File: src/rtl/mem_arbiter_pkg.sv
// mem_arbiter_pkg
// Shared definitions for the instruction/data memory arbiter:
//   - DEFAULT_WORD_LEN : default data and address width
//   - CNT_W            : width of the read latency counter (covers 1..15)
//   - arb_state_t      : arbiter FSM states (2 bits)
//   - owner_t          : which requester owns the memory (I = fetch, D = load/store)
package mem_arbiter_pkg;

    localparam int DEFAULT_WORD_LEN = 32;
    localparam int CNT_W            = 4;

    typedef enum logic [1:0] {
        ARB_IDLE  = 2'd0,
        ARB_ISSUE = 2'd1,
        ARB_WAIT  = 2'd2,
        ARB_RESP  = 2'd3
    } arb_state_t;

    typedef enum logic {
        OWN_I = 1'b0,
        OWN_D = 1'b1
    } owner_t;

endpackage

File: src/rtl/mem_arbiter_rr_arb2.sv
// rr_arb2
// Two-way round-robin arbiter, purely combinational. The history bit
// (last_owner) is stored by the parent so this block stays stateless.
// Ports:
//   req[1:0]   : request vector, bit 0 = I, bit 1 = D
//   last_owner : requester that won the previous arbitration
//   enable     : arbitration allowed this cycle (parent is idle)
//   gnt[1:0]   : one-hot grant, all zero when disabled or no request
//   winner     : the granted requester (only meaningful when |gnt)
module rr_arb2
    import mem_arbiter_pkg::*;
(
    input  logic [1:0] req,
    input  owner_t     last_owner,
    input  logic       enable,
    output logic [1:0] gnt,
    output owner_t     winner
);

    // On a tie the requester that did not win last time gets the memory,
    // which yields strict alternation while both keep requesting.
    always_comb begin
        gnt    = 2'b00;
        winner = OWN_I;
        if (enable) begin
            case (req)
                2'b01: begin
                    winner = OWN_I;
                    gnt    = 2'b01;
                end
                2'b10: begin
                    winner = OWN_D;
                    gnt    = 2'b10;
                end
                2'b11: begin
                    if (last_owner == OWN_D) begin
                        winner = OWN_I;
                        gnt    = 2'b01;
                    end else begin
                        winner = OWN_D;
                        gnt    = 2'b10;
                    end
                end
                default: begin
                    winner = OWN_I;
                    gnt    = 2'b00;
                end
            endcase
        end
    end

endmodule

File: src/rtl/mem_arbiter.sv
// mem_arbiter
// Shares one single-port, fixed-latency memory between the instruction
// fetch requester (I, read-only) and the load/store requester (D).
// One transaction is in flight at a time; ties are resolved round-robin.
// Parameters:
//   WORD_LEN   : data and address width
//   RD_LATENCY : cycles from the m_en cycle to valid m_rdata (1..15)
// Ports:
//   clk, rst_n                       : clock, asynchronous active-low reset
//   i_req/i_addr                     : fetch request, held until i_gnt
//   i_gnt/i_rvalid/i_rdata           : fetch grant pulse, response pulse, data
//   d_req/d_we/d_addr/d_wdata        : data request, held until d_gnt
//   d_gnt/d_rvalid/d_rdata           : data grant pulse, response pulse, load data
//   m_en/m_we/m_addr/m_wdata/m_rdata : memory interface
//   busy                             : high whenever a transaction is in progress
module mem_arbiter
    import mem_arbiter_pkg::*;
#(
    parameter int WORD_LEN   = DEFAULT_WORD_LEN,
    parameter int RD_LATENCY = 2
) (
    input  logic                clk,
    input  logic                rst_n,
    input  logic                i_req,
    input  logic [WORD_LEN-1:0] i_addr,
    output logic                i_gnt,
    output logic                i_rvalid,
    output logic [WORD_LEN-1:0] i_rdata,
    input  logic                d_req,
    input  logic                d_we,
    input  logic [WORD_LEN-1:0] d_addr,
    input  logic [WORD_LEN-1:0] d_wdata,
    output logic                d_gnt,
    output logic                d_rvalid,
    output logic [WORD_LEN-1:0] d_rdata,
    output logic                m_en,
    output logic                m_we,
    output logic [WORD_LEN-1:0] m_addr,
    output logic [WORD_LEN-1:0] m_wdata,
    input  logic [WORD_LEN-1:0] m_rdata,
    output logic                busy
);

    arb_state_t       state_q;
    arb_state_t       state_d;
    owner_t           owner_q;
    owner_t           last_owner_q;
    logic [CNT_W-1:0] cnt_q;
    logic [1:0]       arb_gnt;
    owner_t           arb_winner;
    logic             grant_now;

    // Arbitration is only enabled while idle, so requests raised during a
    // transaction simply wait with gnt low.
    rr_arb2 u_rr_arb2 (
        .req        ({d_req, i_req}),
        .last_owner (last_owner_q),
        .enable     (state_q == ARB_IDLE),
        .gnt        (arb_gnt),
        .winner     (arb_winner)
    );

    assign i_gnt     = arb_gnt[0];
    assign d_gnt     = arb_gnt[1];
    assign grant_now = |arb_gnt;

    // State register; reset lands in IDLE with D as last owner so that I
    // wins the first tie.
    always_ff @(posedge clk or negedge rst_n) begin
        if (!rst_n) begin
            state_q      <= ARB_IDLE;
            owner_q      <= OWN_I;
            last_owner_q <= OWN_D;
        end else begin
            state_q <= state_d;
            if (grant_now) begin
                owner_q      <= arb_winner;
                last_owner_q <= arb_winner;
            end
        end
    end

    // Next-state and per-state outputs. m_en and the rvalid pulses are
    // decoded from the state register so a reset removes them immediately.
    always_comb begin
        state_d  = state_q;
        m_en     = 1'b0;
        i_rvalid = 1'b0;
        d_rvalid = 1'b0;
        busy     = 1'b1;
        case (state_q)
            ARB_IDLE: begin
                busy = 1'b0;
                if (grant_now) begin
                    state_d = ARB_ISSUE;
                end
            end
            ARB_ISSUE: begin
                m_en    = 1'b1;
                state_d = m_we ? ARB_RESP : ARB_WAIT;
            end
            ARB_WAIT: begin
                if (cnt_q == '0) begin
                    state_d = ARB_RESP;
                end
            end
            ARB_RESP: begin
                i_rvalid = (owner_q == OWN_I);
                d_rvalid = (owner_q == OWN_D);
                state_d  = ARB_IDLE;
            end
            default: begin
                state_d = ARB_IDLE;
            end
        endcase
    end

    // Memory request registers are loaded at grant and then held; only m_en
    // qualifies them. A fetch never writes, and leaves m_wdata untouched.
    always_ff @(posedge clk or negedge rst_n) begin
        if (!rst_n) begin
            m_we    <= 1'b0;
            m_addr  <= '0;
            m_wdata <= '0;
        end else if (grant_now) begin
            if (arb_winner == OWN_D) begin
                m_we    <= d_we;
                m_addr  <= d_addr;
                m_wdata <= d_wdata;
            end else begin
                m_we   <= 1'b0;
                m_addr <= i_addr;
            end
        end
    end

    // Read latency counter: loaded with RD_LATENCY-1 during ISSUE so that
    // WAIT spans exactly RD_LATENCY cycles and ends on the m_rdata cycle.
    always_ff @(posedge clk or negedge rst_n) begin
        if (!rst_n) begin
            cnt_q <= '0;
        end else if (state_q == ARB_ISSUE) begin
            cnt_q <= CNT_W'(RD_LATENCY - 1);
        end else if (state_q == ARB_WAIT && cnt_q != '0) begin
            cnt_q <= cnt_q - 4'd1;
        end
    end

    // Read data capture into the owner's register on the last WAIT cycle;
    // the other side's register keeps its previous response.
    always_ff @(posedge clk or negedge rst_n) begin
        if (!rst_n) begin
            i_rdata <= '0;
            d_rdata <= '0;
        end else if (state_q == ARB_WAIT && cnt_q == '0) begin
            if (owner_q == OWN_I) begin
                i_rdata <= m_rdata;
            end else begin
                d_rdata <= m_rdata;
            end
        end
    end

endmodule

File: config.mk
export PLATFORM = ihp-sg13g2
export DESIGN_NAME = mem_arbiter
export DESIGN_NICKNAME = d
export VERILOG_FILES = /design/src/rtl/mem_arbiter_pkg.sv /design/src/rtl/mem_arbiter_rr_arb2.sv /design/src/rtl/mem_arbiter.sv
export SDC_FILE = /design/constraint.sdc
export NUM_CORES = 1
export LEC_CHECK = 0
export ABC_CLOCK_PERIOD_IN_PS = 1430
export BUFFER_PORTS_ARGS = -buffer_cell sg13g2_buf_2
export CAP_MARGIN = 40
export CORE_UTILIZATION = 35
export CTS_BUF_LIST = sg13g2_buf_8
export CTS_CLUSTER_SIZE = 4
export DETAILED_ROUTE_END_ITERATION = 8
export PLACE_DENSITY = 0.7
export SKIP_CTS_REPAIR_TIMING = 1
export SLEW_MARGIN = 20
export SYNTH_ARGS = -nofsm -noshare
export SYNTH_HDL_FRONTEND = slang
export SYNTH_SLANG_ARGS = --single-unit
File: constraint.sdc
create_clock -name clk -period 1.43 [get_ports clk]
set_input_delay 0.0715 -clock clk [delete_from_list [all_inputs] [get_ports clk]]
set_output_delay 0.0715 -clock clk [all_outputs]
set_load 0.01 [all_outputs]
### Word-level counts from Yosys, hierarchy flattened

Cells that the tools add are included.

* register bits after elaboration: 137
* input port bits: 133
* output and inout port bits: 135
* logic and storage cells: 48

* add/subtract/negate cells: 1
* equal/unequal tests: 8
* multiplexer cells: 18
* bitwise operators: 1
* reductions and logical operators: 11

Operator list (count)
* $mux W32: 1
* $eq A2 B2 Y1 const B: 4
* $mux W1: 8
* $mux W2: 4
* $mux W4: 2
* $pmux W2 S4: 1
* $reduce_and A2 Y1: 4
* $pmux W2 S3: 1
* $eq A2 B1 Y1 const B: 2
* $logic_not A4 Y1: 1
* $ne A2 B2 Y1 const B: 2
* $reduce_bool A4 Y1: 1
* $sub A4 B1 Y4 const B: 1
* $logic_and A1 B1 Y1: 2
* $logic_not A2 Y1: 1
* $pmux W1 S2: 1
* $reduce_bool A2 Y1: 1
* $reduce_or A2 Y1: 1
* $not A1 Y1: 1

### Logic depth before layout (Yosys ltp)

Gate-level depths: netlist of run 1.

* depth in word-level cells: 6
* gate-level depth with buffers: 8
* gate-level depth less buffers: 5

### Cells and area by module

Synthesis of run 1 repeated with hierarchy kept, for this count alone.

* cell total of the unflattened synthesis: 439
* area, all modules: 10345.7 sq um

By module, submodules not included
* mem_arbiter: times used 1, cells an instance 433, area each 10282.2 sq um, sequential area each 6711.5 sq um
* rr_arb2: times used 1, cells an instance 6, area each 63.5 sq um, sequential area each 0.0 sq um

### Least setup slack after synthesis of run 1

OpenSTA, ideal clock, no wires.

* kind: register -> register
* start: reg state_q[0]
* end: reg i_rdata[10]
* arrival: 0.881 ns
* data required time: 1.312 ns
* setup slack: 0.431 ns
* stages on the path, launching flop included: 8
* buffers on the path: 3
* period minus slack after synthesis: 0.999 ns
* cell sequence: dfrbpq_1 -> buf_8 -> nor3_2 -> nand2b_2 -> or3_1 -> buf_8 -> buf_16 -> mux2_1

* longest elaborated chain between the ends: 3

RTL lines
* start, declared: RTL line mem_arbiter.sv:44 `arb_state_t state_q;`
* start signal, assigned: RTL line mem_arbiter.sv:75 `state_q <= state_d;`
* $eq A2 B2 Y1: RTL line mem_arbiter.sv:155 `end else if (state_q == ARB_WAIT && cnt_q == '0) begin`
* $logic_and A1 B1 Y1: RTL line mem_arbiter.sv:155
* $reduce_and A2 Y1 (no line)
* end signal, assigned: RTL line mem_arbiter.sv:157 `i_rdata <= m_rdata;`
* end, declared: RTL line mem_arbiter.sv:28 `output logic [WORD_LEN-1:0] i_rdata,`

Every way passes these cells.
A chain may end at the register's enable or synchronous reset.

### Worst setup path after layout of run 1

* start: reg state_q[1]
* end: out d_gnt

* longest elaborated chain between the ends: 2

RTL lines
* $logic_not A2 Y1: RTL line mem_arbiter.sv:58 `.enable (state_q == ARB_IDLE),`
* $mux W2: RTL line mem_arbiter_rr_arb2.sv:25 `if (enable) begin`
* end, declared: RTL line mem_arbiter.sv:33 `output logic d_gnt,`

Every way passes these cells.

==> results.md, run 1 <==
- Synth warnings: 1
- Die area: 43000 um2
- Clock tree buffer depth: 3
- CP endpoint kind: primary output
- Wire per inst: between 30 and 40 um
- Clk Tree Root Cell: buf_8
- Leading cell types by count after synthesis: 137 x dfrbpq_1, 94 x mux2_1, 36 x inv_1
- Cell area after synthesis: 10400 um2
- RSZ-0062 raised after global routing: false
- Top-count cell post-synth: dfrbpq_1
- Slowest cell on crit path: dfrbpq_1
- Hold Path Sink: m_addr[13]$_DFFE_PN0P_
- Post-synth top area share: 64.6%
- Total congestion overflow: 0
- Layout Area Growth over Synthesis: 55.3%
- Ant. Diodes: 0
- Detailed Route Iter0 Violations: 252
- Pre-CTS setup slack: roughly 0.17 ns
- CTS tree: done
- Clock Latency Late Sink: 0.31 ns
- Cell count after synthesis: roughly 430
- Final period util: roughly nine tenths
- Initial Utilization: 35.6%
- R2R depth: 5
- Post-route DRC: 0
- VDD IR max: between 10 and 15 mV
- Drt via density: 5.49
- LEAKAGE: around 1000 nW
- Post-detail-place hpwl: about 19 mm
- IO buf count: 267
- 1st-pass router iterations: 4
- Final std cells w/o fill: between 900 and 1000
- Slew headroom: between 90% and 100%
- DRT antenna net count: 0
- Post-synth top area cell: dfrbpq_1
- CTS sink count: about 140
- R2r startpoint: cnt_q[2]$_DFFE_PN0P_
- Register area: roughly 6700 um2
- Core area: 29200 um2
- Nets@finish: roughly 1000
- Crit Path Category: flip-flop to primary output
- Count of final hold-check violations: 2
- Max stage delay on crit path: approximately 0.22 ns
- Pins over their fanout limit: 1
- Crit-path max FO: 8
- Critical Path AT: about 1.2 ns
- Via count: between 5000 and 6000
- Setup tns final: 0 ns
- Required time worst endpoint: ~1.4 ns
- Vias in the first global route: 4778
- Status: complete, but fails checks
- H-Tree Depth: 5
- Mean Syn Cell Area: ~24 um2
- Num CTS Buffers: 49
- GRT Total Usage: 7.24%
- Chip Width: roughly 210 um
- Final setup viols: 0
- Hold path cells: 3
- Top cells by area, synth: dfrbpq_1 65%, mux2_1 16%, a22oi_1 3.5%, a21oi_1 2.4%, buf_8 2.3%
- Share of cells above drive strength 1: about 37%
- Area of the multi-input gates: roughly 3000 um2
- Power Density: between 1000 and 1500 nW/um2
- Worst-Margin Slew: between 0.2 and 0.25 ns
- Crit path time final: between 1 and 1.5 ns
- Worst-path cell chain: nor2_2, nand3_1, inv_2, buf_8, buf_1, buf_2
- Hold Crit Class: input port to flip-flop
- Dpl cells: around 740
- Tapcells: 0
- Placement Rows: between 40 and 50
- Hold path startpoint: d_addr[13]
- Max Cap Viol: 0
- Reg2reg setup slack: around 0.17 ns
- Synthesized Nets: between 500 and 600
- Die H: between 200 and 250 um
- Design Power: between 15 and 20 mW
- Final Wtd Congestion: approximately 0.60
- #FFs+latches synth: about 140
- Violated checks: hold timing, fanout limit
- Layout Skew: between 0.01 and 0.015 ns
- Fmax: just under 800 MHz
- Hold WS: -0.0123 ns
- Clk pin slew, worst setup/hold paths: around 0.03 ns
- Final Max Tran Viols: 0
- Final core utilization: 55.2%
- Setup ws final: ~0.16 ns
- Sequential-to-total area share from yosys stat: 64.6%
- Initial antenna violation count: 0
- Routed wire length: about 29 mm
- Global-route wire length before repair: between 30 and 40 mm
- Num ports: roughly 270
- Main flop type after synthesis: dfrbpq_1
- Reg-to-Reg End: i_rdata[4]$_DFFE_PN0P_
- Crit path launch type: flip-flop
- Largest net degree at the start of global routing: 17
- Fillers: 1466
- Synth cell types: 29
==> metal layers <==
metal | track usage (%) | vias up | wire length [um] | part of all wire (%)
Metal1 | - | 2576 | - | -
Metal2 | 17.3 | 2352 | 15600 | 54
Metal3 | 12.1 | 114 | 12200 | 43
Metal4 | 0 | 0 | 831 | 2.9
Metal5 | 0 | - | 0 | 0
==> flip-flops by register name (all words and copies together) (netlist names) <==
name / count
d_rdata: 32
i_rdata: 32
m_addr: 32
m_wdata: 32
cnt_q: 4
state_q: 2
last_owner_q: 1
m_we: 1
owner_q: 1
==> metrics by stage <==
step                      hold WS (ns)  cell area (um2)
after floorplan                  0.169            10400
after global placement           0.242            12900
after detailed placement         0.247            12900
after CTS                      -0.0807            14100
after global routing           -0.0231            16100
final                          -0.0123            16100
==> cell type report <==
type	count	share of cell area, %
clock buffer	49	7.16
clock inverter	9	0.304
inverter	37	1.26
multi-input combinational	227	18.6
sequential	137	41.6
timing repair buffer	460	31.1
==> logic make-up (layout without fill, tap and decap cells) <==
| logic type | Yosys count | after routing | synth area share, % |
|---|---|---|---|
| simple gates | 55 | 55 | 4.64 |
| buf+inv | 64 | 555 | 6.65 |
| flops | 137 | 137 | 64.6 |
| compound gates | 75 | 75 | 7.20 |
| xor+xnor | 1 | 1 | 0.140 |
| mux | 96 | 96 | 16.8 |
==> placed cells by master (no fill, tap or decap) <==
master,instances
or2_2,2
nor2_1,3
nand2_1,26
dlygate4sd3_1,125
nand3b_1,1
nor3_2,1
buf_1,58
o21ai_1,11
nor2b_1,2
buf_8,52
mux2_1,94
buf_2,273
inv_2,1
xor2_1,1
or3_1,1
a22oi_1,34
dfrbpq_1,137
inv_1,45
a21oi_1,28
and3_1,2
nor3_1,5
and2_1,1
nor2_2,2
nand2b_1,5
nand2b_2,2
mux2_2,2
buf_4,1
a21o_1,2
nand3_1,2
==> worst max path at each step <==
stage / from / slack (ns) / cells past startpoint / endpoint
3_3_place_gp: cnt_q[2]$_DFFE_PN0P_ / 0.18 / 5 / i_rdata[2]$_DFFE_PN0P_
5_1_grt: state_q[1]$_DFFE_PN0P_ / 0.03 / 6 / d_gnt
2_1_floorplan: state_q[0]$_DFFE_PN0P_ / 0.43 / 7 / i_rdata[10]$_DFFE_PN0P_
3_5_place_dp: cnt_q[2]$_DFFE_PN0P_ / 0.17 / 5 / i_rdata[6]$_DFFE_PN0P_
4_1_cts: state_q[1]$_DFFE_PN0P_ / 0.07 / 6 / d_gnt
6_report: state_q[1]$_DFFE_PN0P_ / 0.16 / 6 / d_gnt
==> critical path: cells and delay by family (launching register included) <==
kind	cells	cell delay, ns
and+or+nand+nor	2	0.26
buffers and inverters	4	0.44
DFF	1	0.22
==> power by group <==
group	switching (mW)	internal [mW]
Combinational	2.19	2.65
Clock	1.25	2.52
Sequential	0.682	7.78
(Power assumes the default switching activity.)
==> run 2, diff against run 1 <==
- BUFFER_PORTS_ARGS: -buffer_cell sg13g2_buf_2 -> -buffer_cell sg13g2_buf_1
- SETUP_SLACK_MARGIN: not set -> 0.5
==> results.md, run 2 (synthesis gave the netlist of run 1 again) <==
- VDD IR max: 9.34 mV (-30%)
- Status: complete, but fails checks
- Required time worst endpoint: 1.61 ns (+0.25 ns)
- Worst-path cell chain: nand2b_2, nand2b_2, or3_2, buf_8, buf_16, mux2_1
- Post-route DRC: 0 (unchanged)
- Num ports: 268 (unchanged)
- Critical Path AT: 1.29 ns (+0.09 ns)
- CTS tree: done
- Final Max Tran Viols: 0 (unchanged)
- Final setup viols: 0 (unchanged)
- Layout Area Growth over Synthesis: 62.0%
- Slew headroom: 90.0% (about the same)
- Die area: 43000 um2 (unchanged)
- CTS sink count: 137 (unchanged)
- Most used cell, CP: nand2b_2
- Final period util: 77.9% (-11 points)
- CP endpoint kind: flip-flop
- 1st-pass router iterations: 4 (unchanged)
- Crit-path max FO: 8 (unchanged)
- H-Tree Depth: 5 (unchanged)
- Fillers: 1401 (-4.4%)
- Via count: 5356 (+6.2%)
- GRT Total Usage: 7.07% (-0.17 points)
- IO buf count: 267 (unchanged)
- Nets@finish: 1086 (+3.9%)
- Max stage delay on crit path: 0.23 ns (about the same)
- Most common cell after layout, fill and taps aside: buf_1
- DRT antenna net count: 0 (unchanged)
- Area of the multi-input gates: 3040 um2 (+1.4%)
- Tapcells: 0 (unchanged)
- Detailed Route Iter0 Violations: 283 (+12%)
- Wire per inst: 30.5 um (-2.1%)
- Placement Rows: 45 (unchanged)
- Clk Tree Root Cell: buf_8
- Count of final hold-check violations: 0 (-2)
- Ant. Diodes: 0 (unchanged)
- Global-route wire length before repair: 34.2 mm (-0.96%)
- Clk pin slew, worst setup/hold paths: 0.02 ns (about the same)
- Routed wire length: 29.3 mm (+2.4%)
- Power Density: 1040 nW/um2 (-1.2%)
- Slowest cell on crit path: or3_2
- Chip Width: 207 um (unchanged)
- Die H: 207 um (unchanged)
- Worst-Margin Slew: 0.250 ns (+0.000288 ns)
- Hold Crit Class: input port to flip-flop
- Wl on Metal2: 16.0 mm (+3.0%)
- Share of cells above drive strength 1: 13.7% (-23 points)
- Clock Latency Late Sink: 0.30 ns (about the same)
- Crit path time final: 1.11 ns (-0.159 ns)
- Metal4 routed WL: 1.53 mm (+84%)
- Largest net degree at the start of global routing: 17 (unchanged)
- RSZ-0062 raised after global routing: true
- Final Wtd Congestion: 0.584 (-2.7%)
- CP bufs+invs: 2 (-2)
- Setup tns final: 0 ns (unchanged)
- Leading cell types in the layout, fill and taps excluded: 314 x buf_1, 132 x dfrbpq_1, 129 x dlygate4sd3_1
- LEAKAGE: 958 nW (-2.7%)
- Wire length on Metal3: 11.7 mm (-4.0%)
- Fmax: 897 MHz (+14%)
- Layout Skew: 0.00575 ns (-0.00689 ns)
- Clock tree buffer depth: 3 (unchanged)
- Initial Utilization: 35.6% (unchanged)
- Pins over their fanout limit: 1 (unchanged)
- Worst path top cell family by delay: simple AND/OR/NAND/NOR gates
- Initial antenna violation count: 0 (unchanged)
- Max Cap Viol: 0 (unchanged)
- Num CTS Buffers: 49 (unchanged)
- Vias in the first global route: 4909 (+2.7%)
- Hold WS: 0.0520 ns (+0.0643 ns)
- Crit Path Category: flip-flop to flip-flop
- Total congestion overflow: 0 (unchanged)
- Post-detail-place hpwl: 18.6 mm (-2.0%)
- Crit path launch type: flip-flop
- Drt via density: 5.57 (+1.6%)
- Core area: 29200 um2 (unchanged)
- Register area: 6720 um2 (+0.14%)
- Violated checks: fanout limit
==> run 2: metal layers <==
layer / share of wire [%] / vias to the layer above / track usage, %
Metal2: 55 / 2506 / 16.9
Metal3: 40 / 193 / 11.8
Metal5: 0 / - / 0
Metal4: 5.2 / 0 / 0.0828
Metal1: - / 2657 / -
==> run 2: layout make-up <==
cell class                      instances  share of cell area [%]
Sequential cell                       137                    39.9
Timing Repair Buffer                  501                    33.6
Multi-Input combinational cell        227                    18.0
Clock buffer                           49                    6.86
Inverter                               37                    1.25
Clock inverter                         10                   0.323
==> run 2: tightest hold or removal path, delay by kind of cell <==
kind	cells	cell delay, ns
and+or+nand+nor	1	0.09
buffers and inverters	1	0.07
AOI/OAI and AO/OA	1	0.08
==> run 2: path summary, 6_finish.rpt <==
kind,start,endpoint,slack [ns],cells past startpoint
min in group asynchronous,rst_n,cnt_q[2]$_DFFE_PN0P_,0.11,1
max in group asynchronous,rst_n,m_addr[0]$_DFFE_PN0P_,0.86,3
min,i_req,last_owner_q$_DFFE_PN1P_,0.05,3
max reg2reg,cnt_q[2]$_DFFE_PN0P_,i_rdata[2]$_DFFE_PN0P_,0.32,6
max,cnt_q[2]$_DFFE_PN0P_,i_rdata[2]$_DFFE_PN0P_,0.32,6
min reg2reg,m_addr[13]$_DFFE_PN0P_,m_addr[13]$_DFFE_PN0P_,0.29,2
==> run 2: power by group <==
group | internal (mW) | switching, mW
Combinational | 3.02 | 2.33
Sequential | 7.79 | 0.674
Clock | 2.52 | 1.25
Total | 13.3 | 4.25
==> run 2: per-stage QoR <==
stage | std cells | setup WS [ns] | area [um2] | utilization [%] | power, mW
after floorplan | 428 | 0.442 | 10400 | - | 11.0
after global routing | 961 | 0.244 | 16800 | 57.6 | 18.4
after global placement | 740 | 0.188 | 12500 | 42.6 | 12.5
after CTS | 799 | 0.107 | 13700 | 46.8 | 16.4
after detailed placement | 740 | 0.157 | 12500 | 42.6 | 12.6
final | 961 | 0.316 | 16800 | 57.6 | 17.6
==> run 3, diff against run 2 <==
- ABC_CLOCK_PERIOD_IN_PS: 1430 -> 1160
- clock period: 1.43 -> 1.16 ns (I/O delays scaled with it)
==> results.md, run 3 (synthesis gave the netlist of run 1 again) <==
- Status: complete, but fails checks
- Violated checks: fanout limit
- Layout Skew: 0.00947 ns (+0.00373 ns)
- Metal4 usage: 0% (-0.083 points)
- Wire per inst: 33.5 um (+9.7%)
- Crit Path Category: flip-flop to flip-flop
- Post-route DRC: 0 (unchanged)
- Vias in the first global route: 4870 (-0.79%)
- Register area: 6850 um2 (+1.9%)
- IO buf count: 267 (unchanged)
- Pins over their fanout limit: 1 (unchanged)
- CP endpoint kind: flip-flop
- Crit path time final: 1.13 ns (+0.0190 ns)
- RSZ-0062 raised after global routing: true
- Area after DPL: 12600 um2 (+1.3%)
- Chip Width: 207 um (unchanged)
- Post-detail-place hpwl: 18.9 mm (+1.7%)
- Final setup viols: 0 (unchanged)
- GRT Total Usage: 7.12% (+0.053 points)
- Clock tree buffer depth: 3 (unchanged)
- Metal2 Track Usage GR: 17.0% (+0.13 points)
- Count of final hold-check violations: 0 (unchanged)
- Setup ws final: 0.0266 ns (-0.289 ns)
- VDD IR max: 17.6 mV (+88%)
- Max Cap Viol: 0 (unchanged)
- Power Density: 1330 nW/um2 (+27%)
- Most common cell after layout, fill and taps aside: buf_1
- Crit path launch type: flip-flop
- H-Tree Depth: 5 (unchanged)
- Tapcells: 0 (unchanged)
- Leading cell types in the layout, fill and taps excluded: 235 x buf_1, 128 x buf_8, 128 x dlygate4sd3_1
- Num ports: 268 (unchanged)
- Clk pin slew, worst setup/hold paths: 0.02 ns (about the same)
- Global-route wire length before repair: 34.2 mm (+0.19%)
- Clk Tree Root Cell: buf_8
- Most used routing layer: Metal2
- Num CTS Buffers: 49 (unchanged)
- Ant. Diodes: 0 (unchanged)
- Core area: 29200 um2 (unchanged)
- Die H: 207 um (unchanged)
- Fillers: 1191 (-15%)
- Required time worst endpoint: 1.34 ns (-0.27 ns)
- Nets@finish: 1138 (+4.8%)
- Total congestion overflow: 0 (unchanged)
- LEAKAGE: 908 nW (-5.2%)
- Worst-path cell chain: buf_1, nor3_2, nand2b_2, or3_1, buf_8, buf_16, mux2_1
- Initial antenna violation count: 0 (unchanged)
- Max stage delay on crit path: 0.20 ns (-0.03 ns)
- DRT antenna net count: 0 (unchanged)
- Critical Path AT: 1.32 ns (+0.03 ns)
- Largest net degree at the start of global routing: 17 (unchanged)
- CP bufs+invs: 3 (+1)
- Finished Cell Area: 18700 um2 (+11%)
- Die area: 43000 um2 (unchanged)
- Pre-CTS setup slack: 0.0409 ns (-0.116 ns)
- Crit-path max FO: 8 (unchanged)
- Area of the multi-input gates: 3160 um2 (+4.1%)
- Layout Area Growth over Synthesis: 80.4%
- Slowest cell on crit path: dfrbpq_2
- Clock Latency Late Sink: 0.30 ns (about the same)
- 1st-pass router iterations: 4 (unchanged)
- GR Util Metal3: 11.9% (+0.15 points)
- Hold WS: 0.0391 ns (-0.0129 ns)
- Routed wire length: 33.9 mm (+16%)
- Worst path top cell family by delay: simple AND/OR/NAND/NOR gates
- Placement Rows: 45 (unchanged)
- Share of cells above drive strength 1: 34.9% (+21 points)
- Design Power: 24.9 mW (+42%)
- Final Max Tran Viols: 0 (unchanged)
- Detailed Route Iter0 Violations: 404 (+43%)
- CTS sink count: 137 (unchanged)
- Via count: 5793 (+8.2%)
- CTS tree: done
- Worst-Margin Slew: 0.242 ns (-0.00759 ns)
- Hold Crit Class: input port to flip-flop
- Slew headroom: 90.3% (+0.30 points)
- Final Wtd Congestion: 0.592 (+1.2%)
- Drt via density: 5.72 (+2.6%)
- Fmax: 882 MHz (-1.7%)
- Initial Utilization: 35.6% (unchanged)
- Final period util: 97.7% (+20 points)
-- run 3: changes by cell type in the layout (fill, tap and decap cells not counted), sizes merged --
cell and delta:
buf +53, dlygate4sd3 -1
-- run 3: worst paths after layout --
path / startpoint / endpoint / slack [ns] / cells after the start
min in group asynchronous: rst_n / i_rdata[19]$_DFFE_PN0P_ / 0.07 / 2
hold reg to reg: m_addr[8]$_DFFE_PN0P_ / m_addr[8]$_DFFE_PN0P_ / 0.30 / 2
setup / recovery: state_q[0]$_DFFE_PN0P_ / i_rdata[13]$_DFFE_PN0P_ / 0.03 / 7
hold / removal: d_addr[21] / m_addr[21]$_DFFE_PN0P_ / 0.04 / 3
setup reg to reg: state_q[0]$_DFFE_PN0P_ / i_rdata[13]$_DFFE_PN0P_ / 0.03 / 7
max in group asynchronous: rst_n / d_rdata[3]$_DFFE_PN0P_ / 0.69 / 4
-- run 3: through the flow --
step / setup TNS, ns / utilization (%) / std cells
floorplan: 0 / - / 428
detailed placement: 0 / 43.2 / 742
global route: -0.0119 / 64.1 / 1013
finish: 0 / 64.1 / 1013
global placement: 0 / 43.2 / 742
CTS: -0.0886 / 47.3 / 801
-- run 3: layout make-up --
class | count | area share, %
clock inverters | 10 | 0.290
flip-flops and latches | 137 | 36.5
clock buffers | 49 | 6.16
multi-input cells | 227 | 16.9
inverters | 37 | 1.12
repair buffers | 553 | 39.0
-- run 3: worst register-to-register path, delay by kind of cell, from the launching register on --
| family | cells | stage delay, ns |
|---|---|---|
| buffers and inverters | 3 | 0.30 |
| flip-flops | 1 | 0.20 |
| multiplexers | 1 | 0.14 |
| AND/OR/NAND/NOR | 3 | 0.37 |
-- run 3: power by group --
part	switching (mW)	internal [mW]
registers	1.08	9.83
logic	3.45	5.87
clock network	1.58	3.11
total	6.11	18.8
-- run 3: metal layers --
layer   vias up  wire length, um
Metal5        -                3
Metal2     2790            18800
Metal4        2             2000
Metal1     2759                -
Metal3      242            13100
